$ cat src/rtl/ram_fifo_pkg.sv
// Shared constants for the RAM-backed FIFO controller: geometry of the
// 16x8 single-port RAM and the encodings of the fetch state machine.
package ram_fifo_pkg;

  localparam int DATA_W = 8;
  localparam int ADDR_W = 4;
  localparam int DEPTH  = 1 << ADDR_W;

  // Fetch FSM: IDLE may launch a RAM read, WAIT captures the read data.
  localparam logic [0:0] ST_IDLE = 1'b0;
  localparam logic [0:0] ST_WAIT = 1'b1;

endpackage

$ cat src/rtl/ram_fifo_ctrl.sv
// FIFO controller in front of a single-port RAM with a registered read.
// Reads (fetches into the output register) take priority over writes on the
// shared RAM port; the output register adds one word of capacity on top of
// the RAM, for 17 words in total.
module ram_fifo_ctrl
  import ram_fifo_pkg::*;
#(
  parameter int DATA_W = ram_fifo_pkg::DATA_W,
  parameter int ADDR_W = ram_fifo_pkg::ADDR_W
) (
  input  logic              clk,
  input  logic              rst,
  input  logic              in_valid,
  output logic              in_ready,
  input  logic [DATA_W-1:0] in_data,
  output logic              out_valid,
  input  logic              out_ready,
  output logic [DATA_W-1:0] out_data,
  output logic [ADDR_W:0]   count,
  output logic              full,
  output logic              empty,
  output logic              ram_we,
  output logic [ADDR_W-1:0] ram_addr,
  output logic [DATA_W-1:0] ram_din,
  input  logic [DATA_W-1:0] ram_dout
);

  localparam logic [ADDR_W:0] DEPTH_CNT = (ADDR_W + 1)'(1 << ADDR_W);

  logic [ADDR_W-1:0] wr_ptr_q, wr_ptr_d;
  logic [ADDR_W-1:0] rd_ptr_q, rd_ptr_d;
  logic [ADDR_W:0]   count_q, count_d;
  logic [0:0]        state_q, state_d;
  logic              out_valid_q, out_valid_d;
  logic [DATA_W-1:0] out_data_q, out_data_d;
  logic              fetch;
  logic              wr_en;

  // Status flags come from registers only, never from the stream handshakes.
  assign count     = count_q;
  assign full      = (count_q == DEPTH_CNT);
  assign empty     = (count_q == '0) && (state_q == ST_IDLE) && !out_valid_q;
  assign out_valid = out_valid_q;
  assign out_data  = out_data_q;
  assign ram_din   = in_data;

  // Port arbitration and next-state computation for pointers, count, FSM and
  // the output register.
  always_comb begin
    // NOTE: every signal assigned here gets a default first, so no path
    // leaves it unassigned and no latch is inferred.
    wr_ptr_d    = wr_ptr_q;
    rd_ptr_d    = rd_ptr_q;
    count_d     = count_q;
    state_d     = state_q;
    out_valid_d = out_valid_q;
    out_data_d  = out_data_q;

    // A fetch is launched only from IDLE, when a word is resident and the
    // output register is free or being emptied this cycle.
    fetch    = !rst && (state_q == ST_IDLE) && (count_q != '0) &&
               (!out_valid_q || out_ready);
    // Reads own the port in fetch cycles; in_ready never looks at in_valid.
    in_ready = !rst && !full && !fetch;
    wr_en    = in_valid && in_ready;

    ram_we   = wr_en;
    ram_addr = rst ? '0 : (fetch ? rd_ptr_q : wr_ptr_q);

    if (fetch) begin
      rd_ptr_d = rd_ptr_q + 1'b1;
      count_d  = count_q - 1'b1;
      state_d  = ST_WAIT;
    end else if (wr_en) begin
      wr_ptr_d = wr_ptr_q + 1'b1;
      count_d  = count_q + 1'b1;
    end

    if (state_q == ST_WAIT) begin
      // The RAM read launched last cycle is valid now; a pop of the old word
      // in this same cycle is superseded by the new capture.
      state_d     = ST_IDLE;
      out_valid_d = 1'b1;
      out_data_d  = ram_dout;
    end else if (out_valid_q && out_ready) begin
      out_valid_d = 1'b0;
    end
  end

  // State registers with synchronous reset; RAM contents are untouched and
  // any in-flight fetch is dropped.
  always_ff @(posedge clk) begin
    // NOTE: sequential state uses non-blocking assignments so every flop
    // samples its _d value from before this edge.
    if (rst) begin
      wr_ptr_q    <= '0;
      rd_ptr_q    <= '0;
      count_q     <= '0;
      state_q     <= ST_IDLE;
      out_valid_q <= 1'b0;
      out_data_q  <= '0;
    end else begin
      wr_ptr_q    <= wr_ptr_d;
      rd_ptr_q    <= rd_ptr_d;
      count_q     <= count_d;
      state_q     <= state_d;
      out_valid_q <= out_valid_d;
      out_data_q  <= out_data_d;
    end
  end

endmodule

$ cat config.mk
export PLATFORM = ihp-sg13g2
export DESIGN_NAME = ram_fifo_ctrl
export DESIGN_NICKNAME = d
export VERILOG_FILES = /design/src/rtl/ram_fifo_pkg.sv /design/src/rtl/ram_fifo_ctrl.sv
export SDC_FILE = /design/constraint.sdc
export NUM_CORES = 1
export LEC_CHECK = 0
export BUFFER_PORTS_ARGS = -buffer_cell sg13g2_buf_2
export CAP_MARGIN = 10
export CORE_MARGIN = 20
export CORE_UTILIZATION = 54
export CTS_CLUSTER_SIZE = 7
export DETAILED_ROUTE_END_ITERATION = 8
export PLACE_DENSITY_LB_ADDON = 0.15
export SYNTH_ARGS = -nofsm -noshare
export SYNTH_HDL_FRONTEND = slang
export SYNTH_SLANG_ARGS = --single-unit
$ cat constraint.sdc
create_clock -name clk -period 2.8 [get_ports clk]
set_input_delay 0.28 -clock clk [delete_from_list [all_inputs] [get_ports clk]]
set_output_delay 0.28 -clock clk [all_outputs]
set_load 0.01 [all_outputs]
$ cat ihp-sg13g2_excerpts/config.mk
# Excerpt of ihp-sg13g2/config.mk
# The design's config.mk overrides what is set with ?=.
export DONT_USE_CELLS += \
sg13g2_lgcp_1 \
sg13g2_sighold \
sg13g2_slgcp_1 \
sg13g2_dfrbp_2
export IO_PLACER_V ?= Metal2
export IO_PLACER_H ?= Metal3
export MIN_ROUTING_LAYER    ?= Metal2
export MAX_ROUTING_LAYER    ?= Metal5
$ cat ihp-sg13g2_excerpts/tech.lef
# Excerpt of ihp-sg13g2/lef/sg13g2_tech.lef
LAYER Metal2
  TYPE ROUTING ;
  DIRECTION VERTICAL ;
  PITCH 0.48 ;
  WIDTH 0.20 ;
END Metal2
LAYER Metal3
  TYPE ROUTING ;
  DIRECTION HORIZONTAL ;
  PITCH 0.42 ;
  WIDTH 0.20 ;
END Metal3
LAYER Metal4
  TYPE ROUTING ;
  DIRECTION VERTICAL ;
  PITCH 0.48 ;
  WIDTH 0.20 ;
END Metal4
LAYER Metal5
  TYPE ROUTING ;
  DIRECTION HORIZONTAL ;
  PITCH 0.42 ;
  WIDTH 0.20 ;
END Metal5
# Excerpt of ihp-sg13g2/lef/sg13g2_stdcell.lef
SITE CoreSite
  CLASS CORE ;
  SIZE 0.48 BY 3.78 ;
END CoreSite
$ cat ihp-sg13g2_excerpts/setRC.tcl
# Excerpt of ihp-sg13g2/setRC.tcl
# Resistance in kohm and capacitance in pF, per um of wire. Final timing uses extracted values instead.
set_layer_rc -layer Metal2 -resistance 2.53519E-03 -capacitance 1.69121E-04
set_layer_rc -layer Metal3 -resistance 1.54329E-03 -capacitance 1.82832E-04
set_layer_rc -layer Metal4 -resistance 6.31424E-04 -capacitance 1.66454E-04
set_layer_rc -layer Metal5 -resistance 6.84051E-04 -capacitance 8.57431E-05
set_wire_rc -signal -resistance 2.07259E-03 -capacitance 1.73072E-04
set_wire_rc -clock -resistance 2.48603E-03 -capacitance 1.44812E-04
$ cat ihp-sg13g2_excerpts/cells.lib
/* An excerpt, not the whole library; the values are those that the flow read. It holds, for a
   selection of cell families, the type with the most total area after synthesis of run 1. It also
   covers part of the worst setup path after layout of run 1. Some of that path's arcs have their
   delay table, with only the index points near the path's slews and loads. Of an arc's conditions,
   only those that set its delay on the path are kept. Everything else is left out. */
/* ihp-sg13g2/lib/sg13g2_stdcell_typ_1p20V_25C.lib */
library (sg13g2_stdcell_typ_1p20V_25C) {
  delay_model : table_lookup;
  capacitive_load_unit (1,pf);
  leakage_power_unit : "1pW";
  time_unit : "1ns";
  voltage_unit : "1V";
  input_threshold_pct_fall : 50;
  input_threshold_pct_rise : 50;
  nom_temperature : 25;
  nom_voltage : 1.2;
  output_threshold_pct_fall : 50;
  output_threshold_pct_rise : 50;
  slew_lower_threshold_pct_fall : 20;
  slew_lower_threshold_pct_rise : 20;
  slew_upper_threshold_pct_fall : 80;
  slew_upper_threshold_pct_rise : 80;
  operating_conditions (sg13g2_stdcell_typ_1p20V_25C) {
    process : 1;
    temperature : 25;
    voltage : 1.2;
  }
  lu_table_template (TIMING_DELAY_7x7ds1) {
    variable_1 : input_net_transition;
    variable_2 : total_output_net_capacitance;
  }
  cell (sg13g2_a21oi_1) {
    area : 9.072;
    cell_leakage_power : 114.477;
    pin (Y) {
      direction : "output";
      function : "!((A1*A2)+B1)";
      max_capacitance : 0.3;
    }
    pin (A1) {
      direction : "input";
      capacitance : 0.00301392;
    }
    pin (A2) {
      direction : "input";
      capacitance : 0.00304949;
    }
    pin (B1) {
      direction : "input";
      capacitance : 0.00287829;
    }
  }
  cell (sg13g2_a221oi_1) {
    area : 14.5152;
    pin (Y) {
      direction : "output";
      function : "!((A1*A2)+(B1*B2)+C1)";
      max_capacitance : 0.3;
      timing () {
        related_pin : "B1";
        timing_sense : negative_unate;
        timing_type : combinational;
        when : "(A1 * !A2 * B2 * !C1)";
        cell_rise (TIMING_DELAY_7x7ds1) {
          index_1 ("0.0186, 0.0966");
          index_2 ("0.0234, 0.039, 0.0648");
          values ( \
            "0.296232, 0.433787, 0.660945", \
            "0.32595, 0.464102, 0.691878" \
          );
        }
      }
    }
    pin (A1) {
      direction : "input";
      capacitance : 0.00296655;
    }
    pin (A2) {
      direction : "input";
      capacitance : 0.00300247;
    }
    pin (B1) {
      direction : "input";
      capacitance : 0.00292453;
    }
    pin (B2) {
      direction : "input";
      capacitance : 0.00302059;
    }
    pin (C1) {
      direction : "input";
      capacitance : 0.0028559;
    }
  }
  cell (sg13g2_buf_2) {
    area : 9.072;
    pin (X) {
      direction : "output";
      function : "A";
      max_capacitance : 0.6;
      timing () {
        related_pin : "A";
        timing_sense : positive_unate;
        timing_type : combinational;
        cell_fall (TIMING_DELAY_7x7ds1) {
          index_1 ("0.0186, 0.0966, 0.174");
          index_2 ("0.001, 0.0468");
          values ( \
            "0.0610477, 0.122568", \
            "0.0973287, 0.160149", \
            "0.121182, 0.185907" \
          );
        }
      }
    }
    pin (A) {
      direction : "input";
      capacitance : 0.00261926;
    }
  }
  cell (sg13g2_dfrbpq_1) {
    area : 48.9888;
    cell_leakage_power : 510.516;
    pin (Q) {
      direction : "output";
      function : "IQ";
      max_capacitance : 0.3;
      timing () {
        related_pin : "CLK";
        timing_sense : non_unate;
        timing_type : rising_edge;
        cell_rise (TIMING_DELAY_7x7ds1) {
          index_1 ("0.0186, 0.0966");
          index_2 ("0.001, 0.0234, 0.039, 0.0648");
          values ( \
            "0.156312, 0.221556, 0.264872, 0.336742", \
            "0.193883, 0.259702, 0.303134, 0.374646" \
          );
        }
      }
    }
    pin (CLK) {
      direction : "input";
      capacitance : 0.00276968;
    }
    pin (D) {
      direction : "input";
      capacitance : 0.00141962;
    }
    pin (RESET_B) {
      direction : "input";
      capacitance : 0.00508666;
    }
    ff (IQ,IQN) {
      clear : "RESET_B'";
      clocked_on : "CLK";
      next_state : "D";
    }
  }
  cell (sg13g2_mux2_1) {
    area : 18.144;
    pin (X) {
      direction : "output";
      function : "(!S*A0)+(S*A1)";
      max_capacitance : 0.3;
      timing () {
        related_pin : "S";
        timing_sense : negative_unate;
        timing_type : combinational;
        when : "(A0 * !A1)";
        cell_fall (TIMING_DELAY_7x7ds1) {
          index_1 ("0.0966, 0.174, 0.3294");
          index_2 ("0.001, 0.0234, 0.039");
          values ( \
            "0.171992, 0.237997, 0.274246", \
            "0.193266, 0.259153, 0.295551", \
            "0.223782, 0.289763, 0.326061" \
          );
        }
      }
    }
    pin (A0) {
      direction : "input";
      capacitance : 0.00278055;
    }
    pin (A1) {
      direction : "input";
      capacitance : 0.00288461;
    }
    pin (S) {
      direction : "input";
      capacitance : 0.00505031;
    }
  }
  cell (sg13g2_nand2_1) {
    area : 7.2576;
    cell_leakage_power : 81.2456;
    pin (Y) {
      direction : "output";
      function : "!(A*B)";
      max_capacitance : 0.3;
    }
    pin (A) {
      direction : "input";
      capacitance : 0.00288593;
    }
    pin (B) {
      direction : "input";
      capacitance : 0.00297812;
    }
  }
  cell (sg13g2_nor4_2) {
    area : 21.7728;
    pin (Y) {
      direction : "output";
      function : "!(A+B+C+D)";
      max_capacitance : 0.6;
      timing () {
        related_pin : "C";
        timing_sense : negative_unate;
        timing_type : combinational;
        cell_fall (TIMING_DELAY_7x7ds1) {
          index_1 ("0.0966, 0.174");
          index_2 ("0.001, 0.0468");
          values ( \
            "0.0563988, 0.127426", \
            "0.0725338, 0.163737" \
          );
        }
      }
    }
    pin (A) {
      direction : "input";
      capacitance : 0.00575888;
    }
    pin (B) {
      direction : "input";
      capacitance : 0.00571716;
    }
    pin (C) {
      direction : "input";
      capacitance : 0.00567206;
    }
    pin (D) {
      direction : "input";
      capacitance : 0.00553397;
    }
  }
}
# [Use of the excerpt's cells after synthesis of run 1]
[synth_cell_usage] lib_cell="dfrbpq_1" count=23 total_area_um2=1126.7
[synth_cell_usage] lib_cell="nand2_1" count=17 total_area_um2=123.4
[synth_cell_usage] lib_cell="a21oi_1" count=11 total_area_um2=99.8
[synth_cell_usage] lib_cell="a221oi_1" count=2 total_area_um2=29.0
[synth_cell_usage] lib_cell="nor4_2" count=1 total_area_um2=21.8
[synth_cell_usage] lib_cell="mux2_1" count=1 total_area_um2=18.1
[synth_cell_usage] lib_cell="types not in the excerpt (23)" count=90 total_area_um2=881.7
[synth_cell_usage] lib_cell="total" count=145 total_area_um2=2300.6

# [Cell delays on the worst setup path of the routed design of run 1]
# Extracted parasitics: loads include the wires, and delays are computed at the effective capacitance, not at the whole load.
[layout_path_start] path_type="register -> output" launch_clock_arrival_ns=0.1971
[layout_arcs] lib_cell="dfrbpq_1" arc="CLK to Q" edges="rise to rise" wire_delay_in_ns=0.0000 in_slew_ns=0.0634 output_load_pF=0.0341 arc_delay_ns=0.2730
[layout_arcs] lib_cell="nor4_2" arc="C to Y" edges="rise to fall" wire_delay_in_ns=0.0004 in_slew_ns=0.1437 output_load_pF=0.0212 arc_delay_ns=0.1029
[layout_arcs] lib_cell="a221oi_1" arc="B1 to Y" edges="fall to rise" wire_delay_in_ns=0.0003 in_slew_ns=0.0674 output_load_pF=0.0377 arc_delay_ns=0.4406
[layout_arcs] lib_cell="buf_1" arc="A to X" edges="rise to rise" wire_delay_in_ns=0.0007 in_slew_ns=0.5175 output_load_pF=0.0322 arc_delay_ns=0.2549
[layout_arcs] lib_cell="mux2_1" arc="S to X" edges="rise to fall" wire_delay_in_ns=0.0004 in_slew_ns=0.1396 output_load_pF=0.0032 arc_delay_ns=0.1903
[layout_arcs] lib_cell="buf_2" arc="A to X" edges="fall to fall" wire_delay_in_ns=0.0000 in_slew_ns=0.0361 output_load_pF=0.0127 arc_delay_ns=0.0849
[layout_capture] arrival_time_ns=1.5458 t_required_ns=2.5200 slack_ns=0.9742

==> flow_metrics.tcl, run 1 <==
set metrics [dict create \
    portBuffers 33 \
    rr_worst_depth 7 \
    yosys_warnings 1 \
    wl_metal2_um 2310 \
    ctsResizeCount 0 \
    wl_metal3_um 1700 \
    numCtsBuffers 5 \
    wl_um 4110 \
    r2r_start "count[2]" \
    grt_max_degree 9 \
    initial_core_util 0.587 \
    tap_cells 0 \
    relSlewSlack 0.794 \
    p_leak_nw 86.7 \
    hold_viol 0 \
    ctsHoldBuffers 0 \
    final_cell_mix "buf_2, dfrbpq_1, tiehi, nand2_1, nand2b_1" \
    end_kind "output port" \
    core_area_sq_mm 0.00392 \
    drive_gt1_frac 0.216 \
    synth.avg_cell_area_sq_um 15.9 \
    yosysTopAreaCellShare 0.490 \
    fin_util 0.690 \
    dr.pass1.iters 4 \
    hp-class "in2reg" \
    clock_skew_ns 0.00525 \
    crit_chain "nor4_2 > a221oi_1 > buf_1 > mux2_1 > buf_2" \
    overflow 0 \
    ios 50 \
    totalPowerFinal_mw 1.02 \
    endpoint "ram_addr[2]" \
    antenna_found_initial 0 \
    clock.fmax_ghz 0.548 \
    r2r_setup_slack_ns 1.22 \
    cp_max_fo 8 \
    slew_violations 0 \
    rows 16 \
    clk_pin_slew_ns 0.06 \
    setup_viol 0 \
    critPathKind "reg2out" \
    ys_top_cells_by_area "dfrbpq_1, nand2_1, nand2b_1" \
    cp_slowest_cell "a221oi_1" \
    syn_to_final_growth_pct 17.5 \
    n_antenna_cell 0 \
    final_common_cell "buf_2" \
    min_path_cells 2 \
    rsz0062_at_grt "false" \
    place_congestion 0.508 \
    dr_total_vias 1059 \
    die_x_um 105 \
    ys_seq_area_frac 0.490 \
    die_y_um 105 \
    track_usage 0.0551 \
    drtAntennaViolNets 0 \
    grt_pass1_wl_um 6540 \
    cp.arrival_ns 1.55 \
    cts_sinks 23 \
    tns_ns 0 \
    postPlaceCellArea_sq_mm 0.00265 \
    layout_min_cycle_time_ns 1.83 \
    drtIter0Drc 90 \
    metal4_wirelength_um 103 \
    dpl.hpwl_um 3210 \
    htree_levels 2 \
    cellPowerDensity_mw_per_mm2 376 \
    grt_pass1_vias 1078 \
    max-vdd-ir-drop_mv 2.41 \
    clk_latency_ns 0.20 \
    tightest_slew_ns 0.518 \
    start_kind "register" \
    wire_per_inst_um 20.7 \
    seqCellArea_sq_mm 0.00113 \
    final_nets 220 \
    fillers 203 \
    viasPerCell 5.32 \
    cts_setup_buffers 0 \
    finalCritPeriodShare 0.652 \
    worstSetupStartpoint "count[2]" \
    root_buffer "buf_2" \
    syn_inst 145 \
    cts_tree "done" \
    reg2reg_to "rd_ptr_q[3]" \
    drv_fanout 0 \
    required_ns 2.52 \
    synth.distinct_cells 29 \
    synth-seq-cells 23 \
    cap_violations 0 \
    status "finished, final reports clean" \
    clock_path_buffers 2 \
    fp.dieArea_sq_mm 0.0111 \
    yosysTopAreaCell "dfrbpq_1" \
    multi_input_area_sq_um 963 \
    fin_area_sq_mm 0.00270 \
    max_stage_delay_ns 0.44 \
    synth_area_sq_mm 0.00230 \
    drc 0 \
]
## metrics by stage
step                      worst slack [ns]  hold slack, ns  std cells
final                                0.974           0.235        199
after global routing                 0.842           0.232        199
after CTS                            0.977           0.230        199
after detailed placement              1.14           0.275        193
after global placement                1.17           0.269        193
after floorplan                       1.53           0.257        167
## cell usage after synthesis
| cell | count |
|---|---|
| a21oi_2 | 2 |
| or3_1 | 1 |
| or3_2 | 1 |
| buf_1 | 11 |
| nor4_2 | 1 |
| buf_8 | 3 |
| nand2b_1 | 12 |
| nand2_1 | 17 |
| nor2_1 | 11 |
| nor2b_1 | 2 |
| tiehi | 1 |
| o21ai_1 | 7 |
| mux2_1 | 1 |
| xor2_1 | 4 |
| a22oi_1 | 2 |
| dfrbpq_1 | 23 |
| and4_2 | 1 |
| buf_4 | 1 |
| nor3_1 | 4 |
| nand4_1 | 5 |
| nand3b_1 | 1 |
| nand3_1 | 5 |
| nor4_1 | 1 |
| inv_1 | 7 |
| xnor2_1 | 3 |
| or2_1 | 3 |
| a21oi_1 | 11 |
| and2_1 | 2 |
| a221oi_1 | 2 |
## power by group
part | internal (mW) | total, mW | switching (mW)
Sequential | 0.545 | 0.596 | 0.0508
Combinational | 0.147 | 0.315 | 0.167
Clock | 0.0369 | 0.106 | 0.0689
Total | 0.730 | 1.02 | 0.287
## sequential cells by signal, indices dropped and copies added (netlist names)
register,flops
rd_ptr_q,4
state_q,1
out_valid,1
out_data,8
wr_ptr_q,4
count,5
## area by class of cell
type                       count  share of cell area
sequential                    23               0.417
multi-input combinational     99               0.356
clock inverter                 1             0.00201
tie                           23              0.0617
timing repair buffer          41               0.132
clock buffer                   5              0.0168
inverter                       7              0.0141
## worst max-delay path: cells and delay by family (launching register included)
| family | cells | cell delay (ns) |
|---|---|---|
| AND/OR/NAND/NOR | 1 | 0.10 |
| buffers and inverters | 2 | 0.33 |
| multiplexers | 1 | 0.19 |
| flip-flops | 1 | 0.27 |
| AO/OA/AOI/OAI | 1 | 0.44 |
## logic make-up (layout without fill, tap and decap cells)
kind of cell    Yosys count  after routing  synth area share
buf+inv                  22             54            0.0883
flops                    23             23             0.490
compound gates           24             24             0.106
mux                       1              1           0.00789
simple gates             67             67             0.261
xor+xnor                  7              7            0.0442
other cells               1             23           0.00315
## worst min-delay path by stage
| stage | from | to | slack (ns) |
|---|---|---|---|
| 6_report | rst | count[2] | 0.24 |
| 5_1_grt | ram_dout[6] | out_data[6] | 0.23 |
| 4_1_cts | rst | count[2] | 0.23 |
| 3_5_place_dp | wr_ptr_q[3] | wr_ptr_q[3] | 0.27 |
| 3_3_place_gp | wr_ptr_q[3] | wr_ptr_q[3] | 0.27 |
| 2_1_floorplan | wr_ptr_q[3] | wr_ptr_q[3] | 0.26 |
## metal layers
layer,global-route usage,part of all wire
Metal2,0.148,0.56
Metal3,0.0803,0.41
Metal4,0.00179,0.025
Metal5,0,0
No activity file was read; power rests on OpenSTA's default activity.
==> run 2, diff against run 1 <==
--- a/config.mk
+++ b/config.mk
@@ -8,7 +8,7 @@
 export BUFFER_PORTS_ARGS = -buffer_cell sg13g2_buf_2
 export CAP_MARGIN = 10
 export CORE_MARGIN = 20
-export CORE_UTILIZATION = 54
+export CORE_UTILIZATION = 50
 export CTS_CLUSTER_SIZE = 7
 export DETAILED_ROUTE_END_ITERATION = 8
 export PLACE_DENSITY_LB_ADDON = 0.15
==> constraint.sdc (replaced) <==
create_clock -name clk -period 1.8 [get_ports clk]
set_input_delay 0.18 -clock clk [delete_from_list [all_inputs] [get_ports clk]]
set_output_delay 0.18 -clock clk [all_outputs]
set_load 0.01 [all_outputs]
==> run 2 against run 1 <==
Compared with the run above: die area rose by 4.9%; combinational power rose by 55%; cell area did not move; wire length rose by 2.3%; count of clock-buffer cells in the layout did not move; first-iteration DRC count fell by 52%; power rose by 55%; critical path depth rose by 1; global-route usage fell by 0.12 points; sequential power rose by 54%.
==> flow_metrics.tcl, run 2 (synthesis results as in run 1) <==
set metrics [dict create \
    fillers 237 \
    setup_viol 0 \
    clock_skew_ns 0.0114 \
    cts_sinks 23 \
    rows 17 \
    clock_path_buffers 2 \
    hp-start "ram_dout[5]" \
    p_leak_nw 112 \
    cts_setup_buffers 0 \
    multi_input_area_sq_um 963 \
    end_kind "output port" \
    grt_pass1_vias 1111 \
    status "finished, final reports clean" \
    dr.pass1.iters 4 \
    critical_path.top_delay_family "compound AO/OA/AOI/OAI gates" \
    r2r_setup_slack_ns 0.49 \
    critPathKind "reg2out" \
    place_congestion 0.489 \
    rr_worst_depth 6 \
    cp_max_fo 8 \
    final_cell_mix "buf_2, dfrbpq_1, tiehi, nand2_1, nand2b_1" \
    globalRoutemetal3Util 0.0797 \
    holdPathEnd "out_data[5]" \
    overflow 0 \
    hold_viol 0 \
    cellPowerDensity_mw_per_mm2 581 \
    ios 50 \
    finalCritPeriodShare 0.850 \
    root_buffer "buf_2" \
    cp.arrival_ns 1.35 \
    cts_tree "done" \
    metal4_usage 0.000431 \
    drc 0 \
    cap_violations 0 \
    portBuffers 33 \
    viasPerCell 5.41 \
    critPathBufInv 2 \
    tightest_slew_ns 0.293 \
    initial_core_util 0.533 \
    slew_violations 0 \
    largest_reg_flops 8 \
    wire_per_inst_um 21.1 \
    max-vdd-ir-drop_mv 5.03 \
    dpl.hpwl_um 3420 \
    fp.dieArea_sq_mm 0.0116 \
    clk_latency_ns 0.20 \
    drtAntennaViolNets 0 \
    track_usage 0.0540 \
    n_antenna_cell 0 \
    min_path_cells 3 \
    clk_pin_slew_ns 0.07 \
    final_nets 220 \
    relSlewSlack 0.883 \
    required_ns 1.62 \
    seqCellArea_sq_mm 0.00113 \
    htree_levels 2 \
    grt_max_degree 9 \
    final_common_cell "buf_2" \
    ctsHoldBuffers 0 \
    dr_total_vias 1076 \
    use_metal2 0.144 \
    grt_pass1_wl_um 6700 \
    wl_um 4210 \
    syn_to_final_growth_pct 17.5 \
    layout_min_cycle_time_ns 1.53 \
    cp_slowest_cell "dfrbpq_1" \
    core_area_sq_mm 0.00432 \
    drtIter0Drc 43 \
    ctsResizeCount 0 \
    numCtsBuffers 5 \
    die_x_um 108 \
    fin_util 0.626 \
    antenna_found_initial 0 \
    die_y_um 108 \
    tns_ns 0 \
    drive_gt1_frac 0.216 \
    max_stage_delay_ns 0.28 \
    clock.fmax_ghz 0.653 \
    drv_fanout 0 \
    tap_cells 0 \
    crit_chain "nor4_2 > a221oi_1 > buf_1 > nand2_1 > o21ai_1 > buf_2" \
    start_kind "register" \
    r2r_start "count[2]" \
    rsz0062_at_grt "false" \
    reg2reg_to "rd_ptr_q[2]" \
    grt.busiest_layer "Metal2" \
    hp-class "in2reg" \
]
==> run 2: cell counts in the layout (fill, tap and decap cells not counted) <==
No cell type changed its count.
==> run 2: worst max path at each step <==
stage,from,to,slack [ns],cells after the start
global route,count[2],ram_addr[0],0.07,6
CTS,count[2],ram_addr[0],0.25,6
detailed placement,count[2],ram_addr[0],0.50,6
finish,count[2],ram_addr[0],0.27,6
global placement,count[2],ram_addr[2],0.54,5
floorplan,count[1],ram_addr[0],0.63,6
==> run 2: through the flow <==
stage / power, mW / std cells / instance area, sq um / worst slack (ns) / hold WS [ns]
after CTS: 1.59 / 199 / 2700 / 0.249 / 0.139
after floorplan: 1.32 / 167 / 2460 / 0.627 / 0.257
after detailed placement: 1.43 / 193 / 2650 / 0.504 / 0.278
after global routing: 1.67 / 199 / 2700 / 0.0727 / 0.130
final: 1.57 / 199 / 2700 / 0.269 / 0.154
after global placement: 1.41 / 193 / 2650 / 0.543 / 0.275
==> run 2: layout make-up <==
cell class	count	area share
Sequential cell	23	0.417
Multi-Input combinational cell	99	0.356
Timing Repair Buffer	41	0.132
Tie cell	23	0.0617
Clock buffer	5	0.0168
Inverter	7	0.0141
Clock inverter	1	0.00201
==> run 2: metal layers <==
| layer | part of all wire | routed length [um] |
|---|---|---|
| Metal2 | 0.55 | 2330 |
| Metal3 | 0.42 | 1750 |
| Metal4 | 0.030 | 125 |
| Metal5 | 0 | 0 |
==> run 2: worst min-delay path, cell delays in order <==
cell     delay (ns)
buf_2          0.06
nand2_1        0.03
a21oi_1        0.05
==> run 2: power breakdown <==
group | total [mW] | switching [mW] | internal, mW
clock network | 0.161 | 0.104 | 0.0574
logic | 0.489 | 0.261 | 0.228
registers | 0.920 | 0.0721 | 0.848
total | 1.57 | 0.437 | 1.13
==> run 3, diff against run 2 <==
--- a/config.mk
+++ b/config.mk
@@ -5,13 +5,14 @@
 export SDC_FILE = /design/constraint.sdc
 export NUM_CORES = 1
 export LEC_CHECK = 0
-export BUFFER_PORTS_ARGS = -buffer_cell sg13g2_buf_2
+export BUFFER_PORTS_ARGS = -buffer_cell sg13g2_buf_4
 export CAP_MARGIN = 10
 export CORE_MARGIN = 20
 export CORE_UTILIZATION = 50
 export CTS_CLUSTER_SIZE = 7
 export DETAILED_ROUTE_END_ITERATION = 8
 export PLACE_DENSITY_LB_ADDON = 0.15
+export SETUP_SLACK_MARGIN = 0.3
 export SYNTH_ARGS = -nofsm -noshare
 export SYNTH_HDL_FRONTEND = slang
 export SYNTH_SLANG_ARGS = --single-unit
==> run 3 against run 2 <==
Compared with the run above: maximum frequency rose by 11%; cell area grew 7.2%; first-iteration DRC count is 95% higher; largest cell class unchanged.
==> flow_metrics.tcl, run 3 (synthesis results as in run 1) <==
set metrics [dict create \
    final_cell_mix "buf_4, dfrbpq_1, tiehi, nand2_1, nand2b_1" \
    cap_violations 0 \
    tap_cells 0 \
    setup_viol 0 \
    layout_min_cycle_time_ns 1.38 \
    r2r_start "state_q" \
    worstSetupStartpoint "state_q" \
    drtAntennaViolNets 0 \
    root_buffer "buf_2" \
    required_ns 1.62 \
    worst-path-stages 6 \
    wl_metal2_um 2180 \
    clk_pin_slew_ns 0.07 \
    end_kind "output port" \
    grt_max_degree 9 \
    tightest_slew_ns 0.240 \
    n_antenna_cell 0 \
    tns_ns 0 \
    clock_skew_ns 0.00834 \
    r2r_setup_slack_ns 0.53 \
    clock.fmax_ghz 0.724 \
    hold_viol 0 \
    drive_gt1_frac 0.219 \
    hp-class "in2reg" \
    cts_sinks 23 \
    fin_area_sq_mm 0.00290 \
    reg2reg_to "count[4]" \
    multi_input_area_sq_um 963 \
    critPathKind "reg2out" \
    endpoint "ram_addr[0]" \
    critical_path.top_delay_family "buffers and inverters" \
    postPlaceCellArea_sq_mm 0.00283 \
    critPathBufInv 2 \
    fp.dieArea_sq_mm 0.0116 \
    numCtsBuffers 5 \
    slew_violations 0 \
    final_common_cell "buf_4" \
    cp_slowest_cell "dfrbpq_1" \
    max_stage_delay_ns 0.24 \
    ios 50 \
    rr_worst_depth 7 \
    portBuffers 33 \
    final_nets 222 \
    die_x_um 108 \
    metal4_wirelength_um 210 \
    totalPowerFinal_mw 1.66 \
    relSlewSlack 0.904 \
    p_leak_nw 103 \
    core_area_sq_mm 0.00432 \
    viasPerCell 5.58 \
    start_kind "register" \
    drv_fanout 0 \
    cp_max_fo 8 \
    seqCellArea_sq_mm 0.00113 \
    initial_core_util 0.533 \
    grt_pass1_wl_um 6680 \
    drc 0 \
    dr.pass1.iters 4 \
    max-vdd-ir-drop_mv 5.18 \
    fillers 228 \
    largest_reg_flops 8 \
    clk_latency_ns 0.21 \
    wire_per_inst_um 21.2 \
    ctsHoldBuffers 0 \
    place_congestion 0.480 \
    cp.arrival_ns 1.20 \
    dpl.hpwl_um 3490 \
    wl_um 4270 \
    htree_levels 2 \
    finalCritPeriodShare 0.767 \
    cellPowerDensity_mw_per_mm2 573 \
    clock_path_buffers 2 \
    cts_tree "done" \
    dr_total_vias 1122 \
    grt_pass1_vias 1039 \
    syn_to_final_growth_pct 26.0 \
    rows 17 \
    crit_chain "or2_1 > a221oi_1 > buf_2 > nand2_1 > o21ai_1 > buf_4" \
    die_y_um 108 \
    drtIter0Drc 84 \
    track_usage 0.0545 \
    overflow 0 \
    antenna_found_initial 0 \
    wl_metal3_um 1880 \
    status "finished, final reports clean" \
    rsz0062_at_grt "false" \
]
==> run 3: area by class of cell <==
class	instances	area share
Sequential cell	23	0.389
Clock buffer	5	0.0156
Inverter	7	0.0131
Timing Repair Buffer	43	0.191
Multi-Input combinational cell	99	0.332
Tie cell	23	0.0576
Clock inverter	1	0.00188
==> run 3: worst min-delay path by stage <==
| stage | from | to | cells after the start |
|---|---|---|---|
| floorplan | wr_ptr_q[3] | wr_ptr_q[3] | 1 |
| global placement | wr_ptr_q[3] | wr_ptr_q[3] | 1 |
| detailed placement | wr_ptr_q[3] | wr_ptr_q[3] | 1 |
| CTS | rst | count[4] | 2 |
| global route | rst | out_valid | 2 |
| finish | rst | count[4] | 2 |
==> run 3: repair_timing <==
action                                  in CTS  in global routing
gates resized for setup                      0                  0
endpoints found under the setup margin       6                  5
pin swaps                                    1                  1
setup buffers                                2                  1
==> run 3: layer usage <==
layer	track usage	share of wire
Metal2	0.143	0.51
Metal4	0.000431	0.049
Metal3	0.0826	0.44
Metal5	0	0
==> run 3: power breakdown <==
part / switching [mW] / total [mW] / internal, mW
Clock: 0.107 / 0.164 / 0.0573
Combinational: 0.273 / 0.571 / 0.298
Sequential: 0.0770 / 0.925 / 0.848
Total: 0.457 / 1.66 / 1.20
==> run 3: through the flow <==
| step | setup WS [ns] | utilization | cells | hold slack [ns] |
|---|---|---|---|---|
| 6_report | 0.420 | 0.671 | 201 | 0.122 |
| 5_1_grt | 0.304 | 0.671 | 201 | 0.107 |
| 4_1_cts | 0.340 | 0.670 | 200 | 0.116 |
| 3_5_place_dp | 0.317 | 0.655 | 192 | 0.273 |
| 3_3_place_gp | 0.393 | 0.655 | 192 | 0.273 |
| 2_1_floorplan | 0.627 | - | 167 | 0.257 |
==> run 3: worst register-to-register path, stage by stage (launching register included) <==
cell and delay, ns:
dfrbpq_1 0.24, or2_1 0.17, a221oi_1 0.13, buf_1 0.12, buf_1 0.14, a22oi_1 0.12
or3_1 0.18, a21oi_2 0.06
